The PDK used here is IHP SG13G2 with a modified .lib file: the timing, capacitance and power values were changed, while the .lef, .gds and wire RC files are unchanged. All results below are for the modified .lib, and differ from what the original PDK gives.

## src/rtl/serial_comparator_ctrl.sv

```systemverilog
// Bit-serial magnitude compare controller. It walks two latched operands MSB-first
// through an external one-bit comparator and stops early at the first differing bit.
// Handshake: start is a request that is taken only in IDLE (busy=0). The result flags
// are valid when done pulses and hold until the next accepted start or reset.
module serial_comparator_ctrl #(
    parameter int W = 8
) (
    input  logic         clk,
    input  logic         rst,
    input  logic         start,
    input  logic [W-1:0] a,
    input  logic [W-1:0] b,
    output logic         ca,
    output logic         cb,
    input  logic         cg,
    input  logic         ce,
    input  logic         cl,
    output logic         busy,
    output logic         done,
    output logic         g,
    output logic         e,
    output logic         l,
    output logic         err
);

    localparam int IW = $clog2(W);

    typedef enum logic [1:0] {
        IDLE = 2'd0,
        RUN  = 2'd1,
        DONE = 2'd2
    } state_t;

    state_t        state, state_n;
    logic [W-1:0]  ra, rb, ra_n, rb_n;
    logic [IW-1:0] idx, idx_n;
    logic          g_n, e_n, l_n, err_n;

    always_ff @(posedge clk) begin
        if (rst) begin
            state <= IDLE;
            ra    <= '0;
            rb    <= '0;
            idx   <= '0;
            g     <= 1'b0;
            e     <= 1'b0;
            l     <= 1'b0;
            err   <= 1'b0;
        end else begin
            state <= state_n;
            ra    <= ra_n;
            rb    <= rb_n;
            idx   <= idx_n;
            g     <= g_n;
            e     <= e_n;
            l     <= l_n;
            err   <= err_n;
        end
    end

    always_comb begin
        state_n = state;
        ra_n    = ra;
        rb_n    = rb;
        idx_n   = idx;
        g_n     = g;
        e_n     = e;
        l_n     = l;
        err_n   = err;
        case (state)
            IDLE: begin
                if (start) begin
                    ra_n    = a;
                    rb_n    = b;
                    idx_n   = IW'(W - 1);
                    g_n     = 1'b0;
                    e_n     = 1'b0;
                    l_n     = 1'b0;
                    err_n   = 1'b0;
                    state_n = RUN;
                end
            end
            RUN: begin
                // Flags were cleared on acceptance, so only the winning flag is set here.
                case ({cg, ce, cl})
                    3'b100: begin
                        g_n     = 1'b1;
                        state_n = DONE;
                    end
                    3'b001: begin
                        l_n     = 1'b1;
                        state_n = DONE;
                    end
                    3'b010: begin
                        if (idx == '0) begin
                            e_n     = 1'b1;
                            state_n = DONE;
                        end else begin
                            idx_n = idx - IW'(1);
                        end
                    end
                    default: begin
                        err_n   = 1'b1;
                        state_n = DONE;
                    end
                endcase
            end
            DONE:    state_n = IDLE;
            default: state_n = IDLE;
        endcase
    end

    assign busy = (state == RUN) || (state == DONE);
    assign done = (state == DONE);
    assign ca   = (state == RUN) ? ra[idx] : 1'b0;
    assign cb   = (state == RUN) ? rb[idx] : 1'b0;

endmodule

```

## config.mk

```make
export PLATFORM = ihp-sg13g2
export DESIGN_NAME = serial_comparator_ctrl
export DESIGN_NICKNAME = d
export VERILOG_FILES = /design/src/rtl/serial_comparator_ctrl.sv
export SDC_FILE = /design/constraint.sdc
export NUM_CORES = 1
export LEC_CHECK = 0
export ABC_AREA = 1
export BUFFER_PORTS_ARGS = -buffer_cell sg13g2_buf_2
export CAP_MARGIN = 10
export CORE_AREA = 20 20 99 102
export DETAILED_ROUTE_END_ITERATION = 7
export DIE_AREA = 0 0 119 122
export LIB_FILES = /design/modified/sg13g2_stdcell_typ_1p20V_25C.lib
export SYNTH_ARGS = -nofsm -noshare
export SYNTH_HDL_FRONTEND = slang
export SYNTH_SLANG_ARGS = --single-unit
export TNS_END_PERCENT = 20
```

## constraint.sdc

```tcl
create_clock -name clk -period 1 [get_ports clk]
set_input_delay 0.05 -clock clk [delete_from_list [all_inputs] [get_ports clk]]
set_output_delay 0.05 -clock clk [all_outputs]
set_load 0.03 [all_outputs]
```

## ihp-sg13g2_excerpts/config.mk

```make
# Some lines of ihp-sg13g2/config.mk
# A value set with ?= is a default, which the design's own settings replace.
export DONT_USE_CELLS += \
sg13g2_lgcp_1 \
sg13g2_sighold \
sg13g2_slgcp_1 \
sg13g2_dfrbp_2
export IO_PLACER_V ?= Metal2
export IO_PLACER_H ?= Metal3
export CORE_MARGIN ?= 17.5
export PLACE_DENSITY ?= 0.65
export MIN_ROUTING_LAYER    ?= Metal2
export MAX_ROUTING_LAYER    ?= Metal5
```

## ihp-sg13g2_excerpts/tech.lef

```lef
# Some lines of ihp-sg13g2/lef/sg13g2_tech.lef
LAYER Metal2
  TYPE ROUTING ;
  DIRECTION VERTICAL ;
  PITCH 0.48 ;
  WIDTH 0.20 ;
END Metal2
LAYER Metal3
  TYPE ROUTING ;
  DIRECTION HORIZONTAL ;
  PITCH 0.42 ;
  WIDTH 0.20 ;
END Metal3
LAYER Metal4
  TYPE ROUTING ;
  DIRECTION VERTICAL ;
  PITCH 0.48 ;
  WIDTH 0.20 ;
END Metal4
LAYER Metal5
  TYPE ROUTING ;
  DIRECTION HORIZONTAL ;
  PITCH 0.42 ;
  WIDTH 0.20 ;
END Metal5
# Some lines of ihp-sg13g2/lef/sg13g2_stdcell.lef
SITE CoreSite
  CLASS CORE ;
  SIZE 0.48 BY 3.78 ;
END CoreSite
```

## ihp-sg13g2_excerpts/setRC.tcl

```tcl
# Some lines of ihp-sg13g2/setRC.tcl
# Resistance in kohm and capacitance in pF, per um of wire. Final timing uses extracted values instead.
set_layer_rc -layer Metal2 -resistance 2.53519E-03 -capacitance 1.69121E-04
set_layer_rc -layer Metal3 -resistance 1.54329E-03 -capacitance 1.82832E-04
set_layer_rc -layer Metal4 -resistance 6.31424E-04 -capacitance 1.66454E-04
set_layer_rc -layer Metal5 -resistance 6.84051E-04 -capacitance 8.57431E-05
set_wire_rc -signal -resistance 2.07259E-03 -capacitance 1.73072E-04
set_wire_rc -clock -resistance 2.48603E-03 -capacitance 1.44812E-04
```

## ihp-sg13g2_excerpts/modified/cells.lib

```liberty
/* modified .lib (not the original values) */
/* Excerpt of the modified library that the flow read. Cells: for some kinds of gate, the type with
   the most total area after synthesis (run 1). Some cells of the worst setup path after layout (run
   1) are included. Some of that path's arcs have their delay table, with only the index points near
   the path's slews and loads. Where several tables fit an arc's edges, the slowest sets its delay;
   tables that set no delay on this path are left out. Further tables are examples, with their first
   few index points only. Other cells, attributes and tables are omitted. */
/* /design/modified/sg13g2_stdcell_typ_1p20V_25C.lib (modified) */
library (sg13g2_stdcell_typ_1p20V_25C) {
  delay_model : table_lookup;
  capacitive_load_unit (1,pf);
  leakage_power_unit : "1pW";
  time_unit : "1ns";
  voltage_unit : "1V";
  input_threshold_pct_fall : 50;
  input_threshold_pct_rise : 50;
  nom_voltage : 1.2;
  output_threshold_pct_fall : 50;
  output_threshold_pct_rise : 50;
  slew_lower_threshold_pct_fall : 20;
  slew_lower_threshold_pct_rise : 20;
  slew_upper_threshold_pct_fall : 80;
  slew_upper_threshold_pct_rise : 80;
  power_lut_template (POWER_7x7ds1) {
    variable_1 : input_transition_time;
    variable_2 : total_output_net_capacitance;
  }
  lu_table_template (TIMING_DELAY_7x7ds1) {
    variable_1 : input_net_transition;
    variable_2 : total_output_net_capacitance;
  }
  power_lut_template (passive_POWER_7x1ds1) {
    variable_1 : input_transition_time;
  }
  cell (sg13g2_a21oi_1) {
    area : 9.072;
    cell_leakage_power : 92.7264;
    pin (Y) {
      direction : "output";
      function : "!((A1*A2)+B1)";
      internal_power () {
        related_pin : "B1";
        rise_power (POWER_7x7ds1) {
          index_1 ("0.0186, 0.0966, 0.174");
          index_2 ("0.001, 0.0234, 0.039");
          values ( \
            "0.00196225, 0.00235377, 0.00231765", \
            "0.00191024, 0.00213601, 0.00217803", \
            "0.00204499, 0.00206903, 0.00212109" \
          );
        }
      }
    }
    pin (A1) {
      direction : "input";
      capacitance : 0.0022303;
    }
    pin (A2) {
      direction : "input";
      capacitance : 0.00225662;
    }
    pin (B1) {
      direction : "input";
      capacitance : 0.00212993;
    }
  }
  cell (sg13g2_a21oi_2) {
    area : 14.5152;
    pin (Y) {
      direction : "output";
      function : "!((A1*A2)+B1)";
      timing () {
        related_pin : "A2";
        timing_sense : negative_unate;
        timing_type : combinational;
        cell_rise (TIMING_DELAY_7x7ds1) {
          index_1 ("0.0186, 0.0966");
          index_2 ("0.001, 0.0468");
          values ( \
            "0.0484456, 0.176437", \
            "0.0746212, 0.207913" \
          );
        }
      }
    }
    pin (A1) {
      direction : "input";
      capacitance : 0.00430165;
    }
    pin (A2) {
      direction : "input";
      capacitance : 0.00449941;
    }
    pin (B1) {
      direction : "input";
      capacitance : 0.00417368;
    }
  }
  cell (sg13g2_buf_16) {
    area : 45.36;
    cell_leakage_power : 1357.68;
    pin (X) {
      direction : "output";
      function : "A";
    }
    pin (A) {
      direction : "input";
      capacitance : 0.0132989;
    }
  }
  cell (sg13g2_buf_8) {
    area : 23.5872;
    pin (X) {
      direction : "output";
      function : "A";
      timing () {
        related_pin : "A";
        timing_sense : positive_unate;
        timing_type : combinational;
        cell_fall (TIMING_DELAY_7x7ds1) {
          index_1 ("0.0186, 0.0966, 0.174");
          index_2 ("0.001, 0.1872");
          values ( \
            "0.0529543, 0.108011", \
            "0.0841663, 0.140239", \
            "0.104947, 0.162837" \
          );
        }
      }
    }
    pin (A) {
      direction : "input";
      capacitance : 0.00668131;
    }
  }
  cell (sg13g2_dfrbpq_1) {
    area : 48.9888;
    cell_leakage_power : 331.835;
    pin (Q) {
      direction : "output";
      function : "IQ";
    }
    pin (CLK) {
      direction : "input";
      capacitance : 0.00193878;
      internal_power () {
        rise_power (passive_POWER_7x1ds1) {
          index_1 ("0.0186, 0.0966, 0.174");
          values ( \
            "0.00894791, 0.00863501, 0.00865639" \
          );
        }
      }
    }
    pin (D) {
      direction : "input";
      capacitance : 0.000993734;
    }
    pin (RESET_B) {
      direction : "input";
      capacitance : 0.00356066;
    }
    ff (IQ,IQN) {
      clear : "RESET_B'";
      clocked_on : "CLK";
      next_state : "D";
    }
  }
  cell (sg13g2_dfrbpq_2) {
    area : 50.8032;
    pin (Q) {
      direction : "output";
      function : "IQ";
      timing () {
        related_pin : "CLK";
        timing_sense : non_unate;
        timing_type : rising_edge;
        cell_fall (TIMING_DELAY_7x7ds1) {
          index_1 ("0.0186, 0.0966, 0.174");
          index_2 ("0.001, 0.0468");
          values ( \
            "0.185144, 0.254378", \
            "0.226854, 0.296008", \
            "0.254954, 0.324102" \
          );
        }
      }
    }
    pin (CLK) {
      direction : "input";
      capacitance : 0.00194534;
    }
    pin (D) {
      direction : "input";
      capacitance : 0.000996296;
    }
    pin (RESET_B) {
      direction : "input";
      capacitance : 0.0035915;
    }
    ff (IQ,IQN) {
      clear : "RESET_B'";
      clocked_on : "CLK";
      next_state : "D";
    }
  }
  cell (sg13g2_inv_1) {
    area : 5.4432;
    cell_leakage_power : 69.9336;
    pin (Y) {
      direction : "output";
      function : "!(A)";
      timing () {
        related_pin : "A";
        timing_sense : negative_unate;
        timing_type : combinational;
        cell_rise (TIMING_DELAY_7x7ds1) {
          index_1 ("0.0186, 0.0966, 0.174");
          index_2 ("0.001, 0.0234, 0.039");
          values ( \
            "0.027968, 0.11546, 0.174266", \
            "0.0541734, 0.173235, 0.234385", \
            "0.0672646, 0.219001, 0.287282" \
          );
        }
      }
    }
    pin (A) {
      direction : "input";
      capacitance : 0.00240866;
    }
  }
  cell (sg13g2_nand2_1) {
    area : 7.2576;
    cell_leakage_power : 69.0588;
    pin (Y) {
      direction : "output";
      function : "!(A*B)";
      timing () {
        related_pin : "A";
        timing_sense : negative_unate;
        timing_type : combinational;
        cell_fall (TIMING_DELAY_7x7ds1) {
          index_1 ("0.0186, 0.0966");
          index_2 ("0.001, 0.0234");
          values ( \
            "0.0307523, 0.126625", \
            "0.0539898, 0.168911" \
          );
        }
      }
    }
    pin (A) {
      direction : "input";
      capacitance : 0.00202015;
    }
    pin (B) {
      direction : "input";
      capacitance : 0.00208468;
    }
  }
  cell (sg13g2_nor2_1) {
    area : 7.2576;
    cell_leakage_power : 105.313;
    pin (Y) {
      direction : "output";
      function : "!(A+B)";
    }
    pin (A) {
      direction : "input";
      capacitance : 0.00285824;
    }
    pin (B) {
      direction : "input";
      capacitance : 0.00274392;
    }
  }
  cell (sg13g2_nor2b_1) {
    area : 9.072;
    pin (Y) {
      direction : "output";
      function : "!(A+!B_N)";
      timing () {
        related_pin : "A";
        timing_sense : negative_unate;
        timing_type : combinational;
        cell_rise (TIMING_DELAY_7x7ds1) {
          index_1 ("0.0186, 0.0966");
          index_2 ("0.001, 0.0234, 0.039");
          values ( \
            "0.0374413, 0.178173, 0.273751", \
            "0.0617493, 0.215562, 0.311262" \
          );
        }
      }
    }
    pin (A) {
      direction : "input";
      capacitance : 0.00274807;
    }
    pin (B_N) {
      direction : "input";
      capacitance : 0.00212997;
    }
  }
  cell (sg13g2_o21ai_1) {
    area : 9.072;
    cell_leakage_power : 120.308;
    pin (Y) {
      direction : "output";
      function : "!((A1+A2)*B1)";
      timing () {
        related_pin : "B1";
        timing_sense : negative_unate;
        timing_type : combinational;
        when : "(!A1 * A2)";
        cell_fall (TIMING_DELAY_7x7ds1) {
          index_1 ("0.0186, 0.0966");
          index_2 ("0.001, 0.0234");
          values ( \
            "0.0256473, 0.105354", \
            "0.0431077, 0.13852" \
          );
        }
      }
      internal_power () {
        related_pin : "B1";
        rise_power (POWER_7x7ds1) {
          index_1 ("0.0186, 0.0966, 0.174");
          index_2 ("0.001, 0.0234");
          values ( \
            "0.00144996, 0.00188966", \
            "0.00131865, 0.00168758", \
            "0.0014456, 0.00156373" \
          );
        }
      }
    }
    pin (A1) {
      direction : "input";
      capacitance : 0.00337155;
    }
    pin (A2) {
      direction : "input";
      capacitance : 0.0033406;
    }
    pin (B1) {
      direction : "input";
      capacitance : 0.00320963;
    }
  }
  cell (sg13g2_tiehi) {
    area : 7.2576;
    cell_leakage_power : 62.1307;
    pin (L_HI) {
      direction : "output";
      function : "1";
    }
  }
}
```

The following results are with the modified .lib, not the original.
**Word level (Yosys, flattened, before mapping)**

Cells that the tools add are included.

- Register bits: 25
- Word-level logic and storage cells: 59
- Output and inout bits: 8

- Equal/unequal tests: 13
- Mux-type cells: 24
- Reductions and logical operators: 12
- Order comparisons: 1
- Add/subtract/negate cells: 1

Operator list:

| operator | count |
|---|---|
| $mux W1 | 10 |
| $mux W3 | 3 |
| $reduce_and A3 Y1 | 3 |
| $ne A2 B2 Y1 const B | 4 |
| $pmux W1 S2 | 4 |
| $reduce_and A4 Y1 | 2 |
| $bmux W1 S3 | 2 |
| $mux W2 | 3 |
| $ne A2 B1 Y1 const B | 3 |
| $pmux W3 S2 | 1 |
| $lt A3 B4 Y1 const B | 1 |
| $pmux W2 S2 | 1 |
| $reduce_and A2 Y1 | 2 |
| $eq A3 B1 Y1 const B | 1 |
| $eq A3 B2 Y1 const B | 1 |
| $eq A3 B3 Y1 const B | 1 |
| $logic_not A3 Y1 | 1 |
| $ne A3 B3 Y1 const B | 1 |
| $reduce_or A3 Y1 | 1 |
| $sub A3 B1 Y3 const B | 1 |
| $eq A2 B1 Y1 const B | 1 |
| $eq A2 B2 Y1 const B | 1 |
| $logic_not A2 Y1 | 1 |
| $reduce_bool A2 Y1 | 1 |
| $logic_or A1 B1 Y1 | 1 |

**Longest topological paths before layout**

Gate-level depths: netlist (run 1).

- Depth in word-level cells: 4
- Depth in mapped cells: 7
- Gate-level depth less buffers: 7

**Least setup slack after synthesis (run 1)**

OpenSTA, ideal clock, no wires.

- Path type: register to output
- From: reg idx[0]
- To: out cb
- Data arrival time: 0.731 ns
- Cell stages (with the launch flop): 8
- Path buffers: 1
- Path slack: 0.219 ns
- Required time: 0.950 ns
- Cell sequence: dfrbpq_1 buf_16 inv_1 a21oi_1 o21ai_1 nand3_1 nand2_1 nor2b_1

- Word-level cells in the longest chain between the ends: 3

Ends and longest elaborated chain:

| what | line | RTL |
|---|---|---|
| start, declared | 36 | `logic [IW-1:0] idx, idx_n;` |
| start signal, assigned | 53 | `idx <= idx_n;` |
| $bmux W1 S3 | 116 | `assign cb = (state == RUN) ? rb[idx] : 1'b0;` |
| $mux W1 (not written as such) | 116 |  |
| $mux W1 | 116 |  |
| end, declared | 14 | `output logic cb,` |

Every way passes these cells. The select of a mux whose other input is x is not followed.

**Worst setup path in the final report (run 1)**

- From: reg idx[2]
- To: out cb

The elaborated chain is that of the path after synthesis.

**The excerpt's cells in the synthesized netlist (run 1)**

Instances and area:

| library cell | count | total area (sq um) |
|---|---|---|
| dfrbpq_1 | 25 | 1,224.7 |
| a21oi_1 | 27 | 244.9 |
| o21ai_1 | 25 | 226.8 |
| inv_1 | 21 | 114.3 |
| nand2_1 | 11 | 79.8 |
| buf_16 | 1 | 45.4 |
| a21oi_2 | 3 | 43.5 |
| nor2_1 | 5 | 36.3 |
| nor2b_1 | 1 | 9.1 |
| tiehi | 1 | 7.3 |
| types not in the excerpt (13) | 34 | 342.9 |
| total | 154 | 2,375.0 |

**Slew, load and delay along the final worst setup path (run 1)**

Extracted parasitics: loads include the wires, and delays are computed at the effective capacitance, not at the whole load.

- Path type: register to output
- Clock arrival at the launching flip-flop: 0.1523 ns

Arc by arc:

| library cell | arc | edge in and out | wire delay to the input (ns) | slew at the input (ns) | fanout | output load (pF) | cell delay (ns) | arrival at the output (ns) |
|---|---|---|---|---|---|---|---|---|
| dfrbpq_2 | CLK -> Q | rise -> fall | 0.0000 | 0.0341 | 2 | 0.0175 | 0.2184 | 0.3706 |
| buf_8 | A -> X | fall -> fall | 0.0001 | 0.0440 | 8 | 0.0394 | 0.0744 | 0.4451 |
| buf_8 | A -> X | fall -> fall | 0.0002 | 0.0252 | 4 | 0.0154 | 0.0598 | 0.5052 |
| a21oi_2 | A2 -> Y | fall -> rise | 0.0000 | 0.0180 | 1 | 0.0050 | 0.0594 | 0.5647 |
| o21ai_1 | B1 -> Y | rise -> fall | 0.0000 | 0.0506 | 1 | 0.0040 | 0.0443 | 0.6091 |
| nand3_1 | B -> Y | fall -> rise | 0.0000 | 0.0357 | 1 | 0.0030 | 0.0424 | 0.6515 |
| nand2_1 | A -> Y | rise -> fall | 0.0000 | 0.0449 | 1 | 0.0048 | 0.0561 | 0.7076 |
| nor2b_1 | A -> Y | fall -> rise | 0.0000 | 0.0436 | 1 | 0.0036 | 0.0618 | 0.7694 |
| buf_4 | A -> X | rise -> rise | 0.0000 | 0.0546 | 1 | 0.0338 | 0.0980 | 0.8675 |

- Data arrival time: 0.8682 ns
- Required time: 0.9500 ns
- Path slack: 0.0818 ns

The following results are with the modified .lib, not the original.
==> metrics.yaml, run 1 <==
status: "finished clean"
synth_top_area_share: 0.516
p_sw_uw: 345
netlist_instances: 154
ant_nets: 0
overflow: 0
crit_arrival_ns: 0.87
dr.pass1.iters: 4
syn-cell-area_um2: 2380
finalNetCount: 243
core_area_um2: 5950
final-setup-viol-count: 0
p_leak_uw: 0.201
placed_area_um2: 2810
cts_buffers: 5
hold_class: "in -> reg"
grt_pass1_vias: 1177
grt_pass1_wl_mm: 6.90
wirelength_mm: 4.35
synth_seq_cells: 25
cts_hold_buffers: 0
die_w_um: 119
cts_tree: "built"
yosysWarnings: 1
slew-limit-headroom: 0.914
drt_iter0_markers: 59
clock-root-buffer: "buf_4"
start_kind: "flop"
postLayoutSetupSlackWorst_ns: 0.0818
max_slew.worst_pin.slew_ns: 0.216
drive_gt1_frac: 0.288
via_per_inst: 4.99
endpoint_kind: "output port"
drv_slew: 0
post-place-ws_ns: 0.169
clock_path_buffers: 2
intPower_uw: 1650
drc: 0
dpl.hpwl_mm: 3.54
synth.avg_cell_area_um2: 15.4
clock_latency_ns: 0.15
ios: 30
antenna_found_initial: 0
synth_seq_area_share: 0.516
cp_max_fo: 8
pwr-share-clk: 0.264
area_growth_pct: 25.4
start_util: 0.399
vias: 1107
dieArea_um2: 14500
num_rows: 20
hold_viol_final: 0
fin_crit_sh: 0.918
skew_ns: 0.00176
synth_cell_types: 23
finalNonFillerCells: 222
max_freq_mhz: 1090
cts_sinks: 25
die_h_um: 122
drv_fanout: 0
wl_per_cell_um: 19.6
path_clk_slew_ns: 0.03
ctsHtreeMaxLevel: 2
cp.required_ns: 0.95
place_congestion: 0.542
worst_hold_slack_ns: 0.0296
power_density_nw_per_um2: 668
ys_top_cells_by_area: "dfrbpq_1 52%, a21oi_1 10%, o21ai_1 9.5%"
grt_max_degree: 9
final_cell_area_um2: 2980
n_antenna_cell: 0
seq_power_share: 0.597
n_tap_cell: 0
swShare: 0.173
grt_util_all_layers: 0.0443
worstSetupPathType: "reg -> out"
cap_violations: 0
p_comb_frac: 0.139
io_buffers: 29
dp_cells: 212
min_period_ns: 0.918
ir_drop_mv: 10.4
post-synth-top-area-cell: "dfrbpq_1"
## area by class of cell
type                    instances  area (um2)
clock buffers                   8        99.8
fillers                       373        2970
inverters                      25         158
multi-input cells              95         889
flip-flops and latches         25        1230
tie cells                      25         181
repair buffers                 44         423
## timing repair
item | CTS | global route
gates resized for setup | 0 | 12
setup buffers | 0 | 2
setup endpoints to repair | 0 | 2
## metrics by stage
step	power [uW]	setup TNS, ns	util
after global placement	1440	0	0.472
final	1990	0	0.501
after detailed placement	1450	0	0.472
after floorplan	1370	0	-
after CTS	1980	0	0.488
after global routing	2080	-0.00253	0.501
## Yosys cell counts, drive strengths merged
master,number
nand4,2
nor3,1
buf,8
a22oi,1
a21oi,30
nand3b,2
nand2,16
tiehi,1
nand3,8
nor2,8
nor2b,1
inv,25
o21ai,25
nand2b,1
dfrbpq,25
## power groups by stage
stage / Sequential, uW / Clock [uW] / Combinational (uW)
2_1_floorplan: 1190 / 0 / 172
3_3_place_gp: 1200 / 0 / 250
3_5_place_dp: 1200 / 0 / 252
4_1_cts: 1190 / 539 / 253
5_1_grt: 1190 / 579 / 309
6_report: 1190 / 527 / 276
## logic make-up after synthesis
kind of cell | count (synthesis) | synth area share
buffers and inverters | 33 | 0.109
AOI/OAI and AO/OA | 56 | 0.222
DFF | 25 | 0.516
other | 1 | 0.00306
and+or+nand+nor | 39 | 0.150
## layout by cell type, fill, tap and decap left out
cell type and instances:
a21oi_1 26, a21oi_2 4, a22oi_1 1, buf_1 9
buf_2 34, buf_4 7, buf_8 2, dfrbpq_1 23
dfrbpq_2 2, inv_1 19, inv_2 3, inv_4 3
nand2_1 11, nand2_2 5, nand2b_1 1, nand3_1 8
nand3b_1 2, nand4_1 2, nor2_1 5, nor2_2 3
nor2b_1 1, nor3_2 1, o21ai_1 25, tiehi 25
## per-layer routing
metal,global-route usage,routed length [um]
Metal5,0,0
Metal4,0,28
Metal3,0.0737,2040
Metal2,0.108,2280
## critical path, stage by stage (launching register included)
cell	delay, ns
dfrbpq_2	0.22
buf_8	0.07
buf_8	0.06
a21oi_2	0.06
o21ai_1	0.04
nand3_1	0.04
nand2_1	0.06
nor2b_1	0.06
buf_4	0.10
## final timing paths
kind	startpoint	end	slack, ns	depth (start not counted)
max	idx[2]$_SDFFE_PP0P_	cb	0.08	8
min	rst	idx[0]$_SDFFE_PP0P_	0.03	2
max reg2reg	state[0]$_SDFFE_PP0P_	ra[3]$_SDFFE_PP0P_	0.17	6
min reg2reg	err$_SDFFE_PP0P_	err$_SDFFE_PP0P_	0.31	2
## sequential cells by signal (all words and copies together), names as in the netlist
name / cells
err: 1
state: 2
g: 1
e: 1
l: 1
idx: 3
ra: 8
rb: 8
(Power assumes the default switching activity.)
==> run 2: changes to the inputs <==
==> constraint.sdc (replaced) <==
create_clock -name clk -period 1.05 [get_ports clk]
set_input_delay 0.0525 -clock clk [delete_from_list [all_inputs] [get_ports clk]]
set_output_delay 0.0525 -clock clk [all_outputs]
set_load 0.03 [all_outputs]
The following results are with the modified .lib, not the original.
==> metrics.yaml, run 2 (synthesis gave the netlist of run 1 again) <==
status: "finished clean"
r2r_start: "state[0]$_SDFFE_PP0P_"
slew-limit-headroom: 0.920  # +0.00651
cap_violations: 0  # unchanged
hold_class: "in -> reg"
endpoint_kind: "output port"
crit_chain: "buf_1, nor2_1, o21ai_1, nand2_1, a21oi_1, buf_2"
hold_viol_final: 0  # unchanged
intPower_uw: 1540  # -6.2%
dieArea_um2: 14500  # unchanged
rrSetupSlack_ns: 0.20  # +0.03 ns
dr.pass1.iters: 4  # unchanged
wl_metal3_mm: 2.03  # -0.78%
ios: 30  # unchanged
metal4_length_um: 65  # +130%
final_cell_mix: "35 x buf_2, 27 x a21oi_1, 25 x o21ai_1, 25 x tiehi, 23 x dfrbpq_1"
final_cell_area_um2: 2900  # -2.7%
num-fill-cells: 385  # +3.2%
drc: 0  # unchanged
die_h_um: 122  # unchanged
vias: 1109  # +0.18%
ant_nets: 0  # unchanged
critPathSlowestCell: "dfrbpq_2"
dp_cells: 210  # -0.94%
dpl.hpwl_mm: 3.42  # -3.6%
clock_latency_ns: 0.15  # about the same
clock-root-buffer: "buf_4"
max_slew.worst_pin.slew_ns: 0.199  # -0.0163 ns
metal2Wirelength_mm: 2.00  # -13%
io_buffers: 29  # unchanged
hold_path_end: "idx[2]$_SDFFE_PP0P_"
max_stage_delay_ns: 0.25  # +0.03 ns
ir_drop_mv: 6.39  # -39%
cts_hold_buffers: 0  # unchanged
ff2ff_path_depth: 6  # unchanged
grt_pass1_vias: 1173  # -0.34%
crit_arrival_ns: 0.90  # +0.03 ns
ctsHtreeMaxLevel: 2  # unchanged
num_rows: 20  # unchanged
start_kind: "flop"
fin_tns_setup_ns: 0  # unchanged
worstSetupPathType: "reg -> out"
min_period_ns: 0.952
p_comb_frac: 0.122  # -0.017
reg_top3: "ra x8, rb x8, idx x3"
fin_crit_sh: 0.907
overflow: 0  # unchanged
finalNetCount: 239  # -1.6%
start_util: 0.399  # unchanged
cts_sinks: 25  # unchanged
power_density_nw_per_um2: 642  # -3.9%
core_area_um2: 5950  # unchanged
cp.required_ns: 1.00  # +0.05 ns
seq_power_share: 0.610  # +0.013
placed_area_um2: 2790  # -0.65%
postLayoutSetupSlackWorst_ns: 0.0981  # +0.0163 ns
post-place-ws_ns: 0.179  # +0.00956 ns
grt_util_all_layers: 0.0427  # -0.00159
grt_setup_unrepaired: "no"
p_sw_uw: 316  # -8.3%
area_growth_pct: 22.0
n_tap_cell: 0  # unchanged
clock_path_buffers: 2  # unchanged
holdPathStages: 2  # unchanged
grt_max_degree: 9  # unchanged
power.total_uw: 1860  # -6.5%
mostFrequentLayoutCell: "buf_2"
wirelength_mm: 4.09  # -6.1%
drive_gt1_frac: 0.271  # -0.0176
wl_per_cell_um: 18.8  # -4.3%
hp-start: "rst"
finalNonFillerCells: 218  # -1.8%
cp_max_fo: 7  # -1
swShare: 0.170  # -0.00326
rr_endpoint: "rb[7]$_SDFFE_PP0P_"
via_per_inst: 5.09  # +2.0%
drt_iter0_markers: 36  # -39%
final-setup-viol-count: 0  # unchanged
max_freq_mhz: 1050
cts_tree: "built"
p_leak_uw: 0.204  # +1.6%
drv_fanout: 0  # unchanged
n_antenna_cell: 0  # unchanged
crit_family: "flip-flops"
drv_slew: 0  # unchanged
pwr-share-clk: 0.267  # +0.003
skew_ns: 0.00369  # +0.00193 ns
cts_buffers: 5  # unchanged
antenna_found_initial: 0  # unchanged
grt_pass1_wl_mm: 6.78  # -1.9%
cp.buffers_inverters: 2  # -1
die_w_um: 119  # unchanged
path_clk_slew_ns: 0.04  # about the same
place_congestion: 0.528  # -2.4%
-- run 2: cell count changes in the layout (fill, tap and decap cells not counted) --
| cell | previous run | this run |
|---|---|---|
| inv_2 | 3 | 2 |
| buf_8 | 2 | 0 |
| buf_2 | 34 | 35 |
| a21oi_1 | 26 | 27 |
| inv_1 | 19 | 20 |
| buf_4 | 7 | 5 |
| buf_1 | 9 | 8 |
| a21oi_2 | 4 | 3 |
-- run 2: worst register-to-register path: stages (launching register included) --
cell      delay [ns]
dfrbpq_1        0.23
nor2_2          0.06
nand2_2         0.11
buf_2           0.11
buf_1           0.09
o21ai_1         0.08
a21oi_1         0.03
-- run 2: layer usage --
layer	track usage	up-vias	share of wire
Metal3	0.0717	15	0.50
Metal1	-	631	-
Metal5	0	-	0
Metal4	0	0	0.016
Metal2	0.104	463	0.49
-- run 2: how the worst max path moves through the flow --
stage / from / to / slack [ns] / cells past startpoint
after global placement: state[1]$_SDFFE_PP0P_ / ra[6]$_SDFFE_PP0P_ / 0.20 / 6
after CTS: idx[2]$_SDFFE_PP0P_ / ca / 0.02 / 7
after global routing: idx[2]$_SDFFE_PP0P_ / ca / 0.006 / 6
after detailed placement: idx[0]$_SDFFE_PP0P_ / cb / 0.18 / 7
final: idx[2]$_SDFFE_PP0P_ / ca / 0.1 / 6
after floorplan: idx[0]$_SDFFE_PP0P_ / cb / 0.27 / 7
-- run 2: cell type report --
type | count | area (um2) | share of cell area
flip-flops and latches | 25 | 1230 | 0.424
repair buffers | 40 | 348 | 0.120
inverters | 25 | 156 | 0.0539
tie cells | 25 | 181 | 0.0626
clock buffers | 8 | 99.8 | 0.0344
multi-input cells | 95 | 884 | 0.305
-- run 2: what timing repair did --
action / in CTS / in global routing
resized for setup: 1 / 3
setup buffers: 0 / 0
endpoints found under the setup margin: 1 / 2
pin swaps: 0 / 0
cloned: 0 / 0
-- run 2: power by group through the flow --
stage               sequential (uW)  clock (uW)  combinational [uW]
floorplan                      1140           0                 164
global placement               1140           0                 227
detailed placement             1140           0                 228
CTS                            1130         510                 229
global route                   1140         542                 262
finish                         1140         497                 228
-- run 2: through the flow --
stage / hold WS (ns) / util
floorplan: 0.105 / -
global placement: 0.198 / 0.469
detailed placement: 0.198 / 0.469
CTS: 0.0325 / 0.486
global route: 0.0336 / 0.487
finish: 0.0363 / 0.487
